$ cat src/rtl/cpu_ctrl_pkg.sv
// Shared definitions for the CPU control path: control-word bit positions,
// opcode and microstep encodings, and the per-opcode last-step lookup.
package cpu_ctrl_pkg;

    // Default number of microsteps per instruction (T0..T4)
    localparam int NUM_STEPS_DEFAULT = 5;

    // Width of the control word driven to the datapath
    localparam int CTRL_W = 16;

    // Bit positions inside the active-high control word
    localparam int B_HLT = 15;
    localparam int B_MI  = 14;
    localparam int B_RI  = 13;
    localparam int B_RO  = 12;
    localparam int B_IO  = 11;
    localparam int B_II  = 10;
    localparam int B_AI  = 9;
    localparam int B_AO  = 8;
    localparam int B_EO  = 7;
    localparam int B_SU  = 6;
    localparam int B_BI  = 5;
    localparam int B_OI  = 4;
    localparam int B_CE  = 3;
    localparam int B_CO  = 2;
    localparam int B_J   = 1;
    localparam int B_FI  = 0;

    // One-hot masks built from the bit positions above
    localparam logic [CTRL_W-1:0] C_HLT = CTRL_W'(1 << B_HLT);
    localparam logic [CTRL_W-1:0] C_MI  = CTRL_W'(1 << B_MI);
    localparam logic [CTRL_W-1:0] C_RI  = CTRL_W'(1 << B_RI);
    localparam logic [CTRL_W-1:0] C_RO  = CTRL_W'(1 << B_RO);
    localparam logic [CTRL_W-1:0] C_IO  = CTRL_W'(1 << B_IO);
    localparam logic [CTRL_W-1:0] C_II  = CTRL_W'(1 << B_II);
    localparam logic [CTRL_W-1:0] C_AI  = CTRL_W'(1 << B_AI);
    localparam logic [CTRL_W-1:0] C_AO  = CTRL_W'(1 << B_AO);
    localparam logic [CTRL_W-1:0] C_EO  = CTRL_W'(1 << B_EO);
    localparam logic [CTRL_W-1:0] C_SU  = CTRL_W'(1 << B_SU);
    localparam logic [CTRL_W-1:0] C_BI  = CTRL_W'(1 << B_BI);
    localparam logic [CTRL_W-1:0] C_OI  = CTRL_W'(1 << B_OI);
    localparam logic [CTRL_W-1:0] C_CE  = CTRL_W'(1 << B_CE);
    localparam logic [CTRL_W-1:0] C_CO  = CTRL_W'(1 << B_CO);
    localparam logic [CTRL_W-1:0] C_J   = CTRL_W'(1 << B_J);
    localparam logic [CTRL_W-1:0] C_FI  = CTRL_W'(1 << B_FI);

    // Instruction opcodes (upper nibble of the instruction register);
    // 1001..1101 are undefined and behave as NOP
    typedef enum logic [3:0] {
        OP_NOP = 4'b0000,
        OP_LDA = 4'b0001,
        OP_ADD = 4'b0010,
        OP_SUB = 4'b0011,
        OP_STA = 4'b0100,
        OP_LDI = 4'b0101,
        OP_JMP = 4'b0110,
        OP_JC  = 4'b0111,
        OP_JZ  = 4'b1000,
        OP_OUT = 4'b1110,
        OP_HLT = 4'b1111
    } opcode_e;

    // Microstep indices
    typedef enum logic [2:0] {
        T0 = 3'd0,
        T1 = 3'd1,
        T2 = 3'd2,
        T3 = 3'd3,
        T4 = 3'd4
    } step_e;

    // Last non-empty microstep of each instruction; everything without an
    // execute phase still spends one (empty) cycle in T2
    function automatic logic [2:0] lastStepOf(input logic [3:0] op);
        logic [2:0] last;
        case (op)
            OP_ADD, OP_SUB: last = T4;
            OP_LDA, OP_STA: last = T3;
            default:        last = T2;
        endcase
        return last;
    endfunction

endpackage

$ cat src/rtl/microcode_rom.sv
// Combinational microcode table: maps (step, opcode, flags) to the control
// word for that microstep and flags whether this is the instruction's last step.
module microcode_rom
    import cpu_ctrl_pkg::*;
(
    input  logic [2:0]        step_i,
    input  logic [3:0]        opcode_i,
    input  logic              flag_c_i,
    input  logic              flag_z_i,
    output logic [CTRL_W-1:0] ctrl_o,
    output logic              last_o
);

    // Table lookup: shared fetch in T0/T1, opcode-specific execute in T2..T4;
    // flags are only looked at in T2 of the conditional jumps
    always_comb begin
        ctrl_o = '0;
        case (step_i)
            T0: ctrl_o = C_CO | C_MI;
            T1: ctrl_o = C_RO | C_II | C_CE;
            T2: begin
                case (opcode_i)
                    OP_LDA, OP_ADD, OP_SUB, OP_STA: ctrl_o = C_IO | C_MI;
                    OP_LDI: ctrl_o = C_IO | C_AI;
                    OP_JMP: ctrl_o = C_IO | C_J;
                    OP_JC:  ctrl_o = flag_c_i ? (C_IO | C_J) : '0;
                    OP_JZ:  ctrl_o = flag_z_i ? (C_IO | C_J) : '0;
                    OP_OUT: ctrl_o = C_AO | C_OI;
                    OP_HLT: ctrl_o = C_HLT;
                    default: ctrl_o = '0;
                endcase
            end
            T3: begin
                case (opcode_i)
                    OP_LDA:         ctrl_o = C_RO | C_AI;
                    OP_ADD, OP_SUB: ctrl_o = C_RO | C_BI;
                    OP_STA:         ctrl_o = C_AO | C_RI;
                    default:        ctrl_o = '0;
                endcase
            end
            T4: begin
                case (opcode_i)
                    OP_ADD:  ctrl_o = C_EO | C_AI | C_FI;
                    OP_SUB:  ctrl_o = C_EO | C_AI | C_FI | C_SU;
                    default: ctrl_o = '0;
                endcase
            end
            default: ctrl_o = '0;
        endcase
    end

    // ">=" rather than "==" so that an opcode change mid-instruction can never
    // strand the counter past the new instruction's final step
    always_comb begin
        last_o = (step_i >= lastStepOf(opcode_i));
    end

endmodule

$ cat src/rtl/control_sequencer.sv
// Microstep sequencer for the 8-bit CPU: owns the step counter and the halt
// latch, and gates the microcode ROM output with reset and halt.
module control_sequencer
    import cpu_ctrl_pkg::*;
#(
    parameter int NUM_STEPS = NUM_STEPS_DEFAULT
) (
    input  logic        clk,
    input  logic        clr,
    input  logic [3:0]  opcode,
    input  logic        flag_c,
    input  logic        flag_z,
    output logic [15:0] ctrl,
    output logic [2:0]  step,
    output logic        halted
);

    // Hard ceiling on the counter regardless of what the table says
    localparam logic [2:0] MAX_STEP = 3'(NUM_STEPS - 1);

    logic [2:0]        step_q;
    logic [2:0]        step_d;
    logic              halted_q;
    logic              halted_d;
    logic [CTRL_W-1:0] romCtrl;
    logic              romLast;

    microcode_rom u_rom (
        .step_i   (step_q),
        .opcode_i (opcode),
        .flag_c_i (flag_c),
        .flag_z_i (flag_z),
        .ctrl_o   (romCtrl),
        .last_o   (romLast)
    );

    // Next step/halt: HLT in T2 latches halted and parks the counter at T2;
    // otherwise advance, wrapping to T0 after the instruction's last step
    always_comb begin
        step_d   = step_q;
        halted_d = halted_q;
        if (!halted_q) begin
            if ((opcode == OP_HLT) && (step_q == T2)) begin
                halted_d = 1'b1;
            end else if (romLast || (step_q >= MAX_STEP)) begin
                step_d = T0;
            end else begin
                step_d = step_q + 3'd1;
            end
        end
    end

    // State registers; clr aborts any instruction and clears the halt latch
    always_ff @(posedge clk or posedge clr) begin
        if (clr) begin
            step_q   <= T0;
            halted_q <= 1'b0;
        end else begin
            step_q   <= step_d;
            halted_q <= halted_d;
        end
    end

    // Output word: silent during reset, HLT only once halted, else the table
    always_comb begin
        ctrl = '0;
        if (!clr) begin
            ctrl = halted_q ? C_HLT : romCtrl;
        end
    end

    assign step   = step_q;
    assign halted = halted_q;

endmodule

$ cat config.mk
export PLATFORM = ihp-sg13g2
export DESIGN_NAME = control_sequencer
export DESIGN_NICKNAME = d
export VERILOG_FILES = /design/src/rtl/cpu_ctrl_pkg.sv /design/src/rtl/microcode_rom.sv /design/src/rtl/control_sequencer.sv
export SDC_FILE = /design/constraint.sdc
export NUM_CORES = 1
export LEC_CHECK = 0
export BUFFER_PORTS_ARGS = -buffer_cell sg13g2_buf_2
export CELL_PAD_IN_SITES_DETAIL_PLACEMENT = 1
export CELL_PAD_IN_SITES_GLOBAL_PLACEMENT = 2
export CORE_MARGIN = 35
export CORE_UTILIZATION = 23
export DETAILED_ROUTE_END_ITERATION = 10
export PLACE_DENSITY_LB_ADDON = 0.12
export SYNTH_ARGS = -nofsm -noshare
export SYNTH_HDL_FRONTEND = slang
export SYNTH_SLANG_ARGS = --single-unit
$ cat constraint.sdc
create_clock -name clk -period 0.9 [get_ports clk]
set_clock_uncertainty 0.1 [all_clocks]
set_input_delay 0.045 -clock clk [delete_from_list [all_inputs] [get_ports clk]]
set_output_delay 0.045 -clock clk [all_outputs]
set_load 0.01 [all_outputs]
$ cat ihp-sg13g2_excerpts/config.mk
# Some lines of ihp-sg13g2/config.mk
# A value set with ?= is a default, which the design's own settings replace.
export DONT_USE_CELLS += \
sg13g2_lgcp_1 \
sg13g2_sighold \
sg13g2_slgcp_1 \
sg13g2_dfrbp_2
export CORE_MARGIN ?= 17.5
export PLACE_DENSITY ?= 0.65
export MIN_ROUTING_LAYER    ?= Metal2
export MAX_ROUTING_LAYER    ?= Metal5
$ cat ihp-sg13g2_excerpts/tech.lef
# Some lines of ihp-sg13g2/lef/sg13g2_tech.lef
LAYER Metal1
  TYPE ROUTING ;
  DIRECTION HORIZONTAL ;
  PITCH 0.42 ;
  WIDTH 0.16 ;
END Metal1
LAYER Metal2
  TYPE ROUTING ;
  DIRECTION VERTICAL ;
  PITCH 0.48 ;
  WIDTH 0.20 ;
END Metal2
LAYER Metal3
  TYPE ROUTING ;
  DIRECTION HORIZONTAL ;
  PITCH 0.42 ;
  WIDTH 0.20 ;
END Metal3
LAYER Metal4
  TYPE ROUTING ;
  DIRECTION VERTICAL ;
  PITCH 0.48 ;
  WIDTH 0.20 ;
END Metal4
LAYER Metal5
  TYPE ROUTING ;
  DIRECTION HORIZONTAL ;
  PITCH 0.42 ;
  WIDTH 0.20 ;
END Metal5
# Some lines of ihp-sg13g2/lef/sg13g2_stdcell.lef
SITE CoreSite
  CLASS CORE ;
  SIZE 0.48 BY 3.78 ;
END CoreSite
$ cat ihp-sg13g2_excerpts/setRC.tcl
# Some lines of ihp-sg13g2/setRC.tcl
# kohm/um and pF/um, for estimates until the routed wires are extracted.
set_layer_rc -layer Metal2 -resistance 2.53519E-03 -capacitance 1.69121E-04
set_layer_rc -layer Metal3 -resistance 1.54329E-03 -capacitance 1.82832E-04
set_layer_rc -layer Metal4 -resistance 6.31424E-04 -capacitance 1.66454E-04
set_layer_rc -layer Metal5 -resistance 6.84051E-04 -capacitance 8.57431E-05
set_wire_rc -signal -resistance 2.07259E-03 -capacitance 1.73072E-04
set_wire_rc -clock -resistance 2.48603E-03 -capacitance 1.44812E-04
$ cat ihp-sg13g2_excerpts/cells.lib
/* Parts of the Liberty data used for synthesis and timing (excerpt, values as in the source).
   Cells: for some kinds of gate, the type with the most instances after synthesis of run 1. Some
   cells of the worst setup path after layout of run 1 are included. Delay tables are given for some
   arcs of that path, cut to the rows and columns near its slews and loads. Of an arc's conditions,
   only those that set its delay on the path are kept. Further tables are examples, with their first
   few index points only. Other cells, attributes and tables are omitted. */
/* ihp-sg13g2/lib/sg13g2_stdcell_typ_1p20V_25C.lib */
library (sg13g2_stdcell_typ_1p20V_25C) {
  delay_model : table_lookup;
  capacitive_load_unit (1,pf);
  leakage_power_unit : "1pW";
  time_unit : "1ns";
  voltage_unit : "1V";
  nom_temperature : 25;
  nom_voltage : 1.2;
  operating_conditions (sg13g2_stdcell_typ_1p20V_25C) {
    process : 1;
    temperature : 25;
    voltage : 1.2;
  }
  lu_table_template (TIMING_DELAY_7x7ds1) {
    variable_1 : input_net_transition;
    variable_2 : total_output_net_capacitance;
  }
  power_lut_template (passive_POWER_7x1ds1) {
    variable_1 : input_transition_time;
  }
  cell (sg13g2_a21oi_1) {
    area : 9.072;
    cell_leakage_power : 114.477;
    pin (Y) {
      direction : "output";
      function : "!((A1*A2)+B1)";
      max_capacitance : 0.3;
    }
    pin (A1) {
      direction : "input";
      capacitance : 0.00301392;
    }
    pin (A2) {
      direction : "input";
      capacitance : 0.00304949;
    }
    pin (B1) {
      direction : "input";
      capacitance : 0.00287829;
    }
  }
  cell (sg13g2_a221oi_1) {
    area : 14.5152;
    pin (Y) {
      direction : "output";
      function : "!((A1*A2)+(B1*B2)+C1)";
      max_capacitance : 0.3;
      timing () {
        related_pin : "C1";
        timing_sense : negative_unate;
        timing_type : combinational;
        when : "(!A1 * !A2 * B1 * !B2)";
        cell_rise (TIMING_DELAY_7x7ds1) {
          index_1 ("0.0186, 0.0966");
          index_2 ("0.001, 0.0234, 0.039");
          values ( \
            "0.0608354, 0.227885, 0.341697", \
            "0.0892334, 0.26018, 0.37449" \
          );
        }
      }
    }
    pin (A1) {
      direction : "input";
      capacitance : 0.00296655;
    }
    pin (A2) {
      direction : "input";
      capacitance : 0.00300247;
    }
    pin (B1) {
      direction : "input";
      capacitance : 0.00292453;
    }
    pin (B2) {
      direction : "input";
      capacitance : 0.00302059;
    }
    pin (C1) {
      direction : "input";
      capacitance : 0.0028559;
    }
  }
  cell (sg13g2_and2_1) {
    area : 9.072;
    cell_leakage_power : 137.61;
    pin (X) {
      direction : "output";
      function : "(A*B)";
      max_capacitance : 0.3;
      timing () {
        related_pin : "B";
        timing_sense : positive_unate;
        timing_type : combinational;
        cell_rise (TIMING_DELAY_7x7ds1) {
          index_1 ("0.0966, 0.174, 0.3294");
          index_2 ("0.001, 0.0234");
          values ( \
            "0.101782, 0.171414", \
            "0.12286, 0.19369", \
            "0.153264, 0.226618" \
          );
        }
      }
    }
    pin (A) {
      direction : "input";
      capacitance : 0.00254256;
    }
    pin (B) {
      direction : "input";
      capacitance : 0.00253612;
    }
  }
  cell (sg13g2_buf_2) {
    area : 9.072;
    pin (X) {
      direction : "output";
      function : "A";
      max_capacitance : 0.6;
      timing () {
        related_pin : "A";
        timing_sense : positive_unate;
        timing_type : combinational;
        cell_rise (TIMING_DELAY_7x7ds1) {
          index_1 ("0.0186, 0.0966");
          index_2 ("0.001, 0.0468");
          values ( \
            "0.0560683, 0.126202", \
            "0.0935084, 0.164723" \
          );
        }
      }
    }
    pin (A) {
      direction : "input";
      capacitance : 0.00261926;
    }
  }
  cell (sg13g2_dfrbpq_1) {
    area : 48.9888;
    cell_leakage_power : 510.516;
    pin (Q) {
      direction : "output";
      function : "IQ";
      max_capacitance : 0.3;
    }
    pin (CLK) {
      direction : "input";
      capacitance : 0.00276968;
      internal_power () {
        rise_power (passive_POWER_7x1ds1) {
          index_1 ("0.0186, 0.0966, 0.174");
          values ( \
            "0.0110468, 0.0106605, 0.0106869" \
          );
        }
      }
    }
    pin (D) {
      direction : "input";
      capacitance : 0.00141962;
    }
    pin (RESET_B) {
      direction : "input";
      capacitance : 0.00508666;
    }
    ff (IQ,IQN) {
      clear : "RESET_B'";
      clocked_on : "CLK";
      next_state : "D";
    }
  }
  cell (sg13g2_nand2_1) {
    area : 7.2576;
    cell_leakage_power : 81.2456;
    pin (Y) {
      direction : "output";
      function : "!(A*B)";
      max_capacitance : 0.3;
    }
    pin (A) {
      direction : "input";
      capacitance : 0.00288593;
    }
    pin (B) {
      direction : "input";
      capacitance : 0.00297812;
    }
  }
  cell (sg13g2_nor2_1) {
    area : 7.2576;
    cell_leakage_power : 82.9235;
    pin (Y) {
      direction : "output";
      function : "!(A+B)";
      max_capacitance : 0.3;
    }
    pin (A) {
      direction : "input";
      capacitance : 0.00304068;
    }
    pin (B) {
      direction : "input";
      capacitance : 0.00291906;
    }
  }
  cell (sg13g2_nor4_2) {
    area : 21.7728;
    pin (Y) {
      direction : "output";
      function : "!(A+B+C+D)";
      max_capacitance : 0.6;
      timing () {
        related_pin : "A";
        timing_sense : negative_unate;
        timing_type : combinational;
        cell_rise (TIMING_DELAY_7x7ds1) {
          index_1 ("0.0186, 0.0966");
          index_2 ("0.001, 0.0468");
          values ( \
            "0.111204, 0.386114", \
            "0.13666, 0.41212" \
          );
        }
      }
    }
    pin (A) {
      direction : "input";
      capacitance : 0.00575888;
    }
    pin (B) {
      direction : "input";
      capacitance : 0.00571716;
    }
    pin (C) {
      direction : "input";
      capacitance : 0.00567206;
    }
    pin (D) {
      direction : "input";
      capacitance : 0.00553397;
    }
  }
}
# Yosys cells after proc, flatten, opt, wreduce, memory -nomap -nowiden

Index checks and enable logic that the tools add are counted.

Magnitude comparators: 2
Bitwise logic cells: 2
Reductions and logical operators: 7
Mux-type cells: 12
Equal/unequal tests: 14
Add/subtract/negate cells: 1

Operators by type and width:

| operator            | count |
|---|---|
| $pmux 16 s7         | 1 |
| $pmux 16 s5         | 1 |
| $pmux 14 s3         | 1 |
| $mux 16             | 2 |
| $mux 12             | 2 |
| $pmux 10 s2         | 1 |
| $eq 4x3->1 const B  | 4 |
| $eq 4x4->1 const B  | 3 |
| $eq 4x2->1 const B  | 2 |
| $eq 3x2->1 const B  | 2 |
| $pmux 3 s2          | 1 |
| $eq 4x1->1 const B  | 1 |
| $reduce_or 2->1     | 2 |
| $reduce_or 4->1     | 1 |
| $add 3x1->3 const B | 1 |
| $eq 3x1->1 const B  | 1 |
| $eq 3x3->1 const B  | 1 |
| $ge 3x3->1          | 1 |
| $ge 3x3->1 const B  | 1 |
| $logic_not 3->1     | 1 |
| $mux 3              | 1 |
| $mux 1              | 2 |
| $not 1->1           | 2 |
| $reduce_and 2->1    | 1 |
| 2 further kinds     | 2 |

Bits of input ports: 8
Logic and storage cells: 40
Flip-flop bits (word level): 4
Output and inout bits: 20

# Longest topological paths before layout

Gate-level depths: netlist of run 1.

Word-level depth: 6
Gate-level depth with buffers: 5
Mapped depth without buffers: 4

# Cells and area by module

Synthesis of run 1 repeated with hierarchy kept, for this count alone.

Cells, all modules: 98
Area, all modules: 1168.5 um^2

By module, submodules not included:

| module            | area an instance (um^2) | times used | sequential area each (um^2) | cells an instance |
|---|---|---|---|---|
| microcode_rom     | 667.7                   | 1          | 0.0                         | 59 |
| control_sequencer | 500.8                   | 1          | 196.0                       | 39 |

# Least setup slack after synthesis of run 1

No wires, ideal clock.

Path type: reg-to-output
Start point: register step_q[0] (netlist: step[0])
End point: output port ctrl[7]
Slack: -0.093 ns
Cell stages (with the launch flop): 6
Path buffers: 2
Required time: 0.755 ns
Arrival: 0.848 ns
Path through: dfrbpq_1 -> buf_16 -> nor2_1 -> nand4_1 -> nor3_1 -> buf_1

Word-level cells in the longest chain between the ends: 4
Elaborated cells between the ends (all ways): 8
Those cells by class: eq/ne (4); mux (3); reduce/logical (1)

RTL lines:

| element                                  | line                    | text |
|---|---|---|
| start, declared                          | control_sequencer.sv:21 | `logic [2:0] step_q;` |
| start signal, assigned                   | control_sequencer.sv:59 | `step_q <= step_d;` |
| $eq 3x3->1, or another cell as far along | microcode_rom.sv:18     | `case (step_i)` |
| $pmux 16 s5 *                            | microcode_rom.sv:18     |  |
| $mux 16 *                                | control_sequencer.sv:68 | `ctrl = halted_q ? C_HLT : romCtrl;` |
| $mux 16 *                                | control_sequencer.sv:67 | `if (!clr) begin` |
| end, declared                            | control_sequencer.sv:13 | `output logic [15:0] ctrl,` |

Mark *: on every way between the ends. The rest lies on a longest branch, timed or not.

# Worst setup path in the final report of run 1

Start point: register step_q[2] (netlist: step[2])
End point: output port ctrl[11]

The elaborated chain is that of the path after synthesis.

# Cells and area after synthesis of run 1, for the excerpt's cell types

Cells by type:

| cell type                     | count | area (um^2) |
|---|---|---|
| nor2_1                        | 8     | 58.1 |
| nand2_1                       | 7     | 50.8 |
| and2_1                        | 6     | 54.4 |
| dfrbpq_1                      | 4     | 196.0 |
| a21oi_1                       | 4     | 36.3 |
| nor4_2                        | 1     | 21.8 |
| a221oi_1                      | 1     | 14.5 |
| buf_2                         | 1     | 9.1 |
| types not in the excerpt (18) | 42    | 469.9 |
| total                         | 74    | 910.8 |

# Slew, load and delay along the final worst setup path of run 1

Loads are pin plus wire capacitance. Wire resistance can move a delay away from a plain table lookup.

Path type: reg-to-output
Launch clock arrival: 0.1417 ns

Arcs:

| cell type | timing arc | transitions | wire delay to the input (ns) | slew at the input (ns) | load (pF) | arc delay (ns) | arrival at the output (ns) |
|---|---|---|---|---|---|---|---|
| dfrbpq_2  | CLK->Q     | rise->fall  | 0.0000                       | 0.0332                 | 0.0179    | 0.1968         | 0.3384 |
| nor4_2    | A->Y       | fall->rise  | 0.0002                       | 0.0402                 | 0.0126    | 0.1876         | 0.5262 |
| nand2_2   | B->Y       | rise->fall  | 0.0001                       | 0.1635                 | 0.0144    | 0.1064         | 0.6328 |
| a221oi_1  | C1->Y      | fall->rise  | 0.0001                       | 0.0676                 | 0.0049    | 0.1081         | 0.7410 |
| and2_1    | B->X       | rise->rise  | 0.0000                       | 0.1294                 | 0.0034    | 0.1181         | 0.8592 |
| buf_2     | A->X       | rise->rise  | 0.0000                       | 0.0298                 | 0.0141    | 0.0814         | 0.9406 |

Arrival: 0.9409 ns
Required time: 0.7550 ns
Slack: -0.1859 ns

==> metrics.txt, run 1 <==
Synth cell types 26; CP arrival 0.94 ns; R2R setup slack -0.05 ns; DRC Markers 0; htree depth 1; setup ws final -0.186 ns; Clock Tree Buf Depth 2; outcome complete, but fails checks; post-synth net total 82; normalized max-slew margin 0.935; Initial Utilization 0.255; WL final 3920 um; post-synthesis sequential area ratio 0.215; hold crit path type input port to register; clk root buf buf_2; clock latency on the worst-skew pair 0.15 ns; Ys Warns 1; Hold Violations, Final 0; Register Area 203 um^2; chip height 133 um; number of CTS-inserted buffers 3; share of cells above drive strength 1 0.478; cell family with most CP delay simple AND/OR/NAND/NOR gates; power per cell area 909 nW/um^2; critical-path cell list nor4_2 -> nand2_2 -> a221oi_1 -> and2_1 -> buf_2; Static Leakage 0.119 uW; count of final setup violators 17; critical path class register to primary output; Post-synth top cells nor2_1, nand2_1, and2_1; minimum clock period 1.09 ns; die area 17,700 um^2; fillcell total 299; CP peak stage delay 0.20 ns; GP Congestion 0.498; core box area 3570 um^2; Worst-path clk slew 0.03 ns; PortBufs 27; violated checks negative setup slack; Syn Std Cell Area 911 um^2; chip width 133 um; Critical Path RT 0.75 ns; Synth Instances 74; crit path launch type register; Place WS -0.0400 ns; Worst path slowest cell dfrbpq_2; RSZ-0062 raised after global routing true; Synth area leaders dfrbpq_1, nor2_1, nand4_1; grt ovf 0; DRT iter0 DRCs 40; Max Freq 921 MHz; drt pass-1 iters 4; largest net degree at the start of global routing 9; CTS tree done; fin nets 147; Rows 15; antenna violations before repair 0; dpl hpwl 3000 um; number of buffers and inverters on the critical path 1; Clock Sinks 4; most frequent cell after synthesis nor2_1; Setup crit end kind primary output; worst-path maximum fanout 4; first-pass GRT wire length 5520 um; area occupied by multi-input gates 679 um^2; area delta synth->final 65.5%; Slew Limit Fails 0; predominant post-synthesis flop cell dfrbpq_1; Total GRT Usage 0.0279; total power draw 1370 uW; ANT nets after route 0; vias in the first global route 768; antenna cells 0; Tapcells 0; max-fanout violation count 0; Avg Cell Area, Syn 12.3 um^2; Max IR drop VDD 5.79 mV; fin crit share 1.21; final core occ 0.423; max-cap viol count 0; Synth top area share 0.215; hold buffers post-CTS 0; Slew @ Worst Pin 0.163 ns; post-synth top area cell dfrbpq_1; Via density 5.58; total number of vias 770; I/O pins 28; number of synthesized register bits 4; drt wl/cell 28.4 um
-- path summary, 6_finish.rpt --
check	from	to	depth (start not counted)
max reg2reg	step[0]	step[1]	7
min reg2reg	step[1]	halted	3
min in group asynchronous	clr	step[0]	3
min	opcode[1]	step[2]	4
max	step[2]	ctrl[11]	5
max in group asynchronous	clr	step[2]	3
-- per-layer routing --
metal / vias up / track usage / wire length, um
Metal4: 0 / 0 / 28
Metal1: 387 / - / -
Metal2: 377 / 0.0726 / 2240
Metal5: - / 0 / 0
Metal3: 6 / 0.0422 / 1650
-- sequential cells by signal (all words and copies together) (netlist names) --
signal,flops
step,3
halted,1
-- stage by stage --
| stage | area (um^2) | std cells | hold slack (ns) | TNS (ns) |
|---|---|---|---|---|
| floorplan | 933 | 74 | 0.0187 | 0 |
| global placement | 1240 | 119 | 0.229 | -0.0263 |
| detailed placement | 1240 | 119 | 0.232 | -0.128 |
| CTS | 1410 | 130 | 0.144 | -1.59 |
| global route | 1510 | 138 | 0.162 | -3.35 |
| finish | 1510 | 138 | 0.152 | -2.26 |
-- cells by family (layout without fill, tap and decap cells) --
| logic type | Yosys count | count (layout) | synth area share |
|---|---|---|---|
| buffers and inverters | 10 | 74 | 0.151 |
| AO/OA/AOI/OAI | 11 | 11 | 0.124 |
| XOR/XNOR | 1 | 1 | 0.0159 |
| flip-flops | 4 | 4 | 0.215 |
| AND/OR/NAND/NOR | 48 | 48 | 0.494 |
-- repair_timing --
| item | CTS | global route |
|---|---|---|
| pin swaps | 11 | 6 |
| setup buffers | 7 | 8 |
| gates resized for setup | 16 | 8 |
| endpoints found under the setup margin | 17 | 18 |
-- area by class of cell --
cell class	count	area share
multi-input cells	60	0.450
clock buffers	4	0.0229
inverters	3	0.0108
repair buffers	67	0.381
flip-flops and latches	4	0.135
-- cells in the final DEF (no fill, tap or decap), types with 2 or more instances in the layout --
| cell type | instances |
|---|---|
| buf_1 | 30 |
| nor2b_1 | 2 |
| nand2b_1 | 2 |
| and2_1 | 6 |
| nor3_2 | 2 |
| buf_2 | 39 |
| o21ai_1 | 4 |
| nand4_1 | 5 |
| nand3_1 | 4 |
| a21oi_1 | 2 |
| nor2_2 | 7 |
| nand2_2 | 4 |
| nor2_1 | 3 |
| a21o_1 | 2 |
| nor4_2 | 5 |
| nand2_1 | 4 |
| a21oi_2 | 2 |
| inv_1 | 3 |
| dfrbpq_2 | 4 |
-- power by group --
| group | switching, uW | internal (uW) |
|---|---|---|
| combinational | 413 | 405 |
| clock | 56.7 | 77.7 |
| sequential | 68.3 | 350 |
-- tightest hold or removal path: stages --
cell and delay, ns:
buf_2 0.10, buf_1 0.09, nand3_1 0.07, o21ai_1 0.06
Note: power is estimated with default switching activity, not from simulation.
==> run 2, diff against run 1 <==
--- a/config.mk
+++ b/config.mk
@@ -6,12 +6,14 @@
 export NUM_CORES = 1
 export LEC_CHECK = 0
 export BUFFER_PORTS_ARGS = -buffer_cell sg13g2_buf_2
+export CAP_MARGIN = 20
 export CELL_PAD_IN_SITES_DETAIL_PLACEMENT = 1
 export CELL_PAD_IN_SITES_GLOBAL_PLACEMENT = 2
 export CORE_MARGIN = 35
-export CORE_UTILIZATION = 23
+export CORE_UTILIZATION = 26
 export DETAILED_ROUTE_END_ITERATION = 10
 export PLACE_DENSITY_LB_ADDON = 0.12
 export SYNTH_ARGS = -nofsm -noshare
 export SYNTH_HDL_FRONTEND = slang
+export SYNTH_HIERARCHICAL = 1
 export SYNTH_SLANG_ARGS = --single-unit
==> run 2 against run 1 <==
The flow still finishes with violations (negative setup slack). Global-route usage fell by 0.30 points. Largest power group unchanged. Critical path depth rose by 2. Non-clock buffer count fell by 6. Flip-flop and latch count did not move. Worst hold slack got worse by 0.040 ns. Register-to-register slack got worse by 0.07 ns. Critical path type unchanged. Largest cell class unchanged. Core utilization fell by 1.6 points. Synthesized area rose by 28%. Total power rose by 11%.
==> metrics.txt, run 2 <==
htree depth 1; Rows 16; Tapcells 0; predominant post-synthesis flop cell dfrbpq_1; DRT iter0 DRCs 33; Final Hold Slack 0.112 ns; number of CTS-inserted buffers 3; dpl hpwl 3060 um; antenna cells 0; clk root buf buf_2; post-synth net total 106; WL final 3690 um; commonest non-fill, non-tap cell in the layout buf_2; clock latency on the worst-skew pair 0.14 ns; CTS tree done; minimum clock period 1.10 ns; most frequent cell after synthesis and2_1; Worst path slowest cell dfrbpq_2; chip height 137 um; Worst-path clk slew 0.04 ns; grt ovf 0; wire length on Metal4 3 um; Avg Cell Area, Syn 11.9 um^2; Clock Tree Buf Depth 2; Design Area, Final 1640 um^2; PortBufs 27; RSZ-0062 raised after global routing true; Syn Std Cell Area 1170 um^2; Slew Limit Fails 0; antenna violations before repair 0; commonest cells after routing, fill and taps aside buf_2, buf_1, and2_1; max-fanout violation count 0; Metal3 routed WL 1690 um; Clock Sinks 4; fin nets 165; count of final setup violators 19; Synth Instances 98; ANT nets after route 0; Via density 5.18; GP Congestion 0.498; Area after DPL 1470 um^2; setup_tns -2.56 ns; Max IR drop VDD 6.75 mV; Initial Utilization 0.290; share of cells above drive strength 1 0.419; max reg flops 3; first-pass GRT wire length 5330 um; I/O pins 28; max-cap viol count 0; drt wl/cell 23.8 um; Synth area leaders dfrbpq_1, and2_1, buf_16; Static Leakage 0.140 uW; worst-path maximum fanout 5; fin crit share 1.22; post-synthesis sequential area ratio 0.168; normalized max-slew margin 0.921; Post-synth top cells and2_1, nor2_1, o21ai_1; die area 18,800 um^2; area delta synth->final 40.7%; Ys Warns 4; crit path launch type register; number of synthesized register bits 4; DRC Markers 0; Synth top area share 0.168; Synth cell types 27; post-synth top area cell dfrbpq_1; critical-path cell list buf_8 -> inv_8 -> nand4_1 -> buf_1 -> nor2_2 -> and2_1 -> buf_2; core box area 4040 um^2; setup ws final -0.195 ns; Hold Violations, Final 0; Total GRT Usage 0.0249; Max Freq 913 MHz; fillcell total 332; total number of vias 803; outcome complete, but fails checks; CP arrival 0.95 ns; chip width 137 um; power per cell area 928 nW/um^2; drt pass-1 iters 3; largest net degree at the start of global routing 9; total power draw 1530 uW; Place WS -0.0925 ns; Setup crit end kind primary output; WL Metal2 2000 um; violated checks negative setup slack; critical path class register to primary output; Slew @ Worst Pin 0.199 ns; Critical Path RT 0.75 ns; CP peak stage delay 0.21 ns; hold crit path type input port to asynchronous set/reset pin; vias in the first global route 824
## run 2: cell count changes in the layout (fill, tap and decap cells not counted), sizes merged, moves of 2 or more
cell   change
and4       +3
or2        +3
nand2      -3
o21ai      +5
nor4       -3
buf        -7
a21oi      +2
nand3      -3
inv        +4
and2      +11
nor2       +4
## run 2: layout make-up
cell class              instances  area, um^2  area share
repair buffers                 61         530       0.322
clock buffers                   3        27.2      0.0166
multi-input cells              80         835       0.508
flip-flops and latches          4         201       0.123
inverters                       7        50.8      0.0309
## run 2: logic make-up after synthesis
group,share of synthesized area
AOI/OAI and AO/OA,0.138
xor gates and xnor gates,0.0248
buffers and inverters,0.172
DFF,0.168
muxes,0.0155
and+or+nand+nor,0.481
## run 2: power breakdown
group | internal (uW) | switching, uW
clock network | 65.1 | 49.4
logic | 482 | 508
registers | 360 | 61.5
## run 2: repair_timing
action / 4_1_cts / 5_1_grt
resized for setup: 13 / 11
setup buffers: 4 / 2
hold buffers: 0 / 0
pin swaps: 10 / 4
endpoints found under the setup margin: 19 / 20
## run 2: final timing paths
kind | endpoint | cells after the start | startpoint | slack (ns)
min in group clk | halted | 4 | opcode[2] | 0.17
worst max-delay path | ctrl[4] | 7 | step[0] | -0.20
worst min register to register | step[2] | 3 | halted | 0.33
worst min-delay path | step[2] | 2 | clr | 0.11
max in group asynchronous | halted | 2 | clr | 0.56
worst max register to register | step[1] | 7 | step[1] | -0.12
## run 2: layer usage
layer | global-route usage | share of wire | up-vias
Metal4 | 0 | 0.00081 | 0
Metal1 | - | - | 442
Metal5 | 0 | 0 | -
Metal3 | 0.0418 | 0.46 | 2
Metal2 | 0.0596 | 0.54 | 359
## run 2: through the flow
stage	std cells	utilization
after global placement	146	0.365
after floorplan	98	-
after detailed placement	146	0.365
after CTS	153	0.393
after global routing	155	0.407
final	155	0.407
## run 2: worst max-delay path: cells and delay by family, from the launching register on
kind / cells / cell delay [ns]
buf+inv: 4 / 0.31
simple gates: 3 / 0.29
flops: 1 / 0.21
==> run 3, diff against run 2 <==
--- a/config.mk
+++ b/config.mk
@@ -9,9 +9,10 @@
 export CAP_MARGIN = 20
 export CELL_PAD_IN_SITES_DETAIL_PLACEMENT = 1
 export CELL_PAD_IN_SITES_GLOBAL_PLACEMENT = 2
-export CORE_MARGIN = 35
-export CORE_UTILIZATION = 26
+export CORE_AREA = 35 35 98 101
+export CTS_CLUSTER_DIAMETER = 30
 export DETAILED_ROUTE_END_ITERATION = 10
+export DIE_AREA = 0 0 133 136
 export PLACE_DENSITY_LB_ADDON = 0.12
 export SYNTH_ARGS = -nofsm -noshare
 export SYNTH_HDL_FRONTEND = slang
==> constraint.sdc (replaced) <==
create_clock -name clk -period 1.4 [get_ports clk]
set_clock_uncertainty 0.1 [all_clocks]
set_input_delay 0.07 -clock clk [delete_from_list [all_inputs] [get_ports clk]]
set_output_delay 0.07 -clock clk [all_outputs]
set_load 0.02 [all_outputs]
==> run 3 against run 2 <==
The flow now finishes without violations. Critical path depth fell by 1. Sequential power fell by 34%. Count of clock-buffer cells in the layout did not move. Flip-flop and latch count did not move. Sequential share of layout area rose by 2.3 points. Largest power group unchanged. Highest routed layer is now Metal3.
==> metrics.txt, run 3 (synthesis results as in run 2) <==
commonest non-fill, non-tap cell in the layout buf_2; Place WS 0.275 ns; area occupied by multi-input gates 771 um^2; PortBufs 27; drt wl/cell 25.2 um; setup ws final 0.211 ns; fin crit share 0.849; Worst-path clk slew 0.03 ns; worst-path maximum fanout 6; antenna violations before repair 0; critical path class register to primary output; vias in the first global route 769; Setup crit end kind primary output; Final Hold Slack 0.125 ns; setup bufs post-CTS 0; Static Leakage 0.143 uW; Max IR drop VDD 5.10 mV; Slew @ Worst Pin 0.201 ns; CTS tree done; Hold Violations, Final 0; total number of vias 689; chip height 136 um; hold crit path type input port to asynchronous set/reset pin; clk root buf buf_2; CP arrival 1.02 ns; minimum clock period 1.19 ns; number of CTS-inserted buffers 3; Worst path slowest cell dfrbpq_1; placed insts 127; Area after DPL 1320 um^2; setup_tns 0 ns; commonest cells after routing, fill and taps aside buf_2, and2_1, nor2_1; CTS-repair resized insts 0; Via density 5.30; I/O pins 28; max-cap viol count 0; outcome finished clean; Clock Sinks 4; Design Area, Final 1340 um^2; crit path launch type register; cell family with most CP delay simple AND/OR/NAND/NOR gates; Rows 16; first-pass GRT wire length 4870 um; Total GRT Usage 0.0239; largest net degree at the start of global routing 9; fillcell total 324; RSZ-0062 raised after global routing false; critical-path cell list nor2b_2 -> nand4_1 -> nor2_1 -> nor2_1 -> nor2_1 -> buf_2; clock latency on the worst-skew pair 0.13 ns; number of buffers and inverters on the critical path 1; WL final 3280 um; ANT nets after route 0; Initial Utilization 0.307; fin nets 140; Critical Path RT 1.23 ns; drt pass-1 iters 2; core box area 3800 um^2; share of cells above drive strength 1 0.277; Tapcells 0; count of final setup violators 0; DRT iter0 DRCs 2; CP most frequent cell nor2_1; max reg flops 3; die area 18,100 um^2; area delta synth->final 15.1%; htree depth 1; Register Area 196 um^2; Slew Limit Fails 0; antenna cells 0; hold buffers post-CTS 0; Clock Tree Buf Depth 2; dpl hpwl 2880 um; chip width 133 um; max-fanout violation count 0; power per cell area 604 nW/um^2; final std cells w/o fill 130; CP peak stage delay 0.22 ns; grt ovf 0; GP Congestion 0.490; Max Freq 841 MHz; normalized max-slew margin 0.920; DRC Markers 0
## run 3: worst paths after layout
kind	depth (start not counted)	slack, ns	end	startpoint
hold / removal	2	0.12	step[1]	clr
max in group asynchronous	2	1.05	step[2]	clr
hold reg to reg	2	0.28	step[2]	halted
setup / recovery	6	0.21	ctrl[15]	step[1]
setup reg to reg	6	0.27	step[2]	step[0]
min in group clk	4	0.16	halted	opcode[1]
## run 3: worst reg2reg max path, stage by stage (launching register included)
cell,delay (ns)
dfrbpq_1,0.24
nand2b_1,0.11
o21ai_1,0.09
o21ai_1,0.10
nor3_1,0.14
nand2_1,0.11
o21ai_1,0.10
## run 3: metrics by stage
step / power [uW] / utilization
2_1_floorplan: 629 / -
3_3_place_gp: 751 / 0.346
3_5_place_dp: 759 / 0.346
4_1_cts: 829 / 0.354
5_1_grt: 885 / 0.354
6_report: 813 / 0.354
## run 3: cell type report
cell class,instances,area share
Inverter,7,0.0297
Multi-Input combinational cell,80,0.574
Timing Repair Buffer,36,0.231
Clock buffer,3,0.0202
Sequential cell,4,0.146
## run 3: report_power, final
part | internal, uW | switching [uW]
sequential | 226 | 52.7
clock | 41.7 | 26.2
combinational | 191 | 275
total | 459 | 354
## run 3: per-layer routing
layer / share of wire / track usage / up-vias / wire (um)
Metal5: 0 / 0 / - / 0
Metal4: 0 / 0 / 0 / 0
Metal3: 0.47 / 0.0403 / 0 / 1530
Metal2: 0.53 / 0.0573 / 299 / 1750
Metal1: - / - / 390 / -
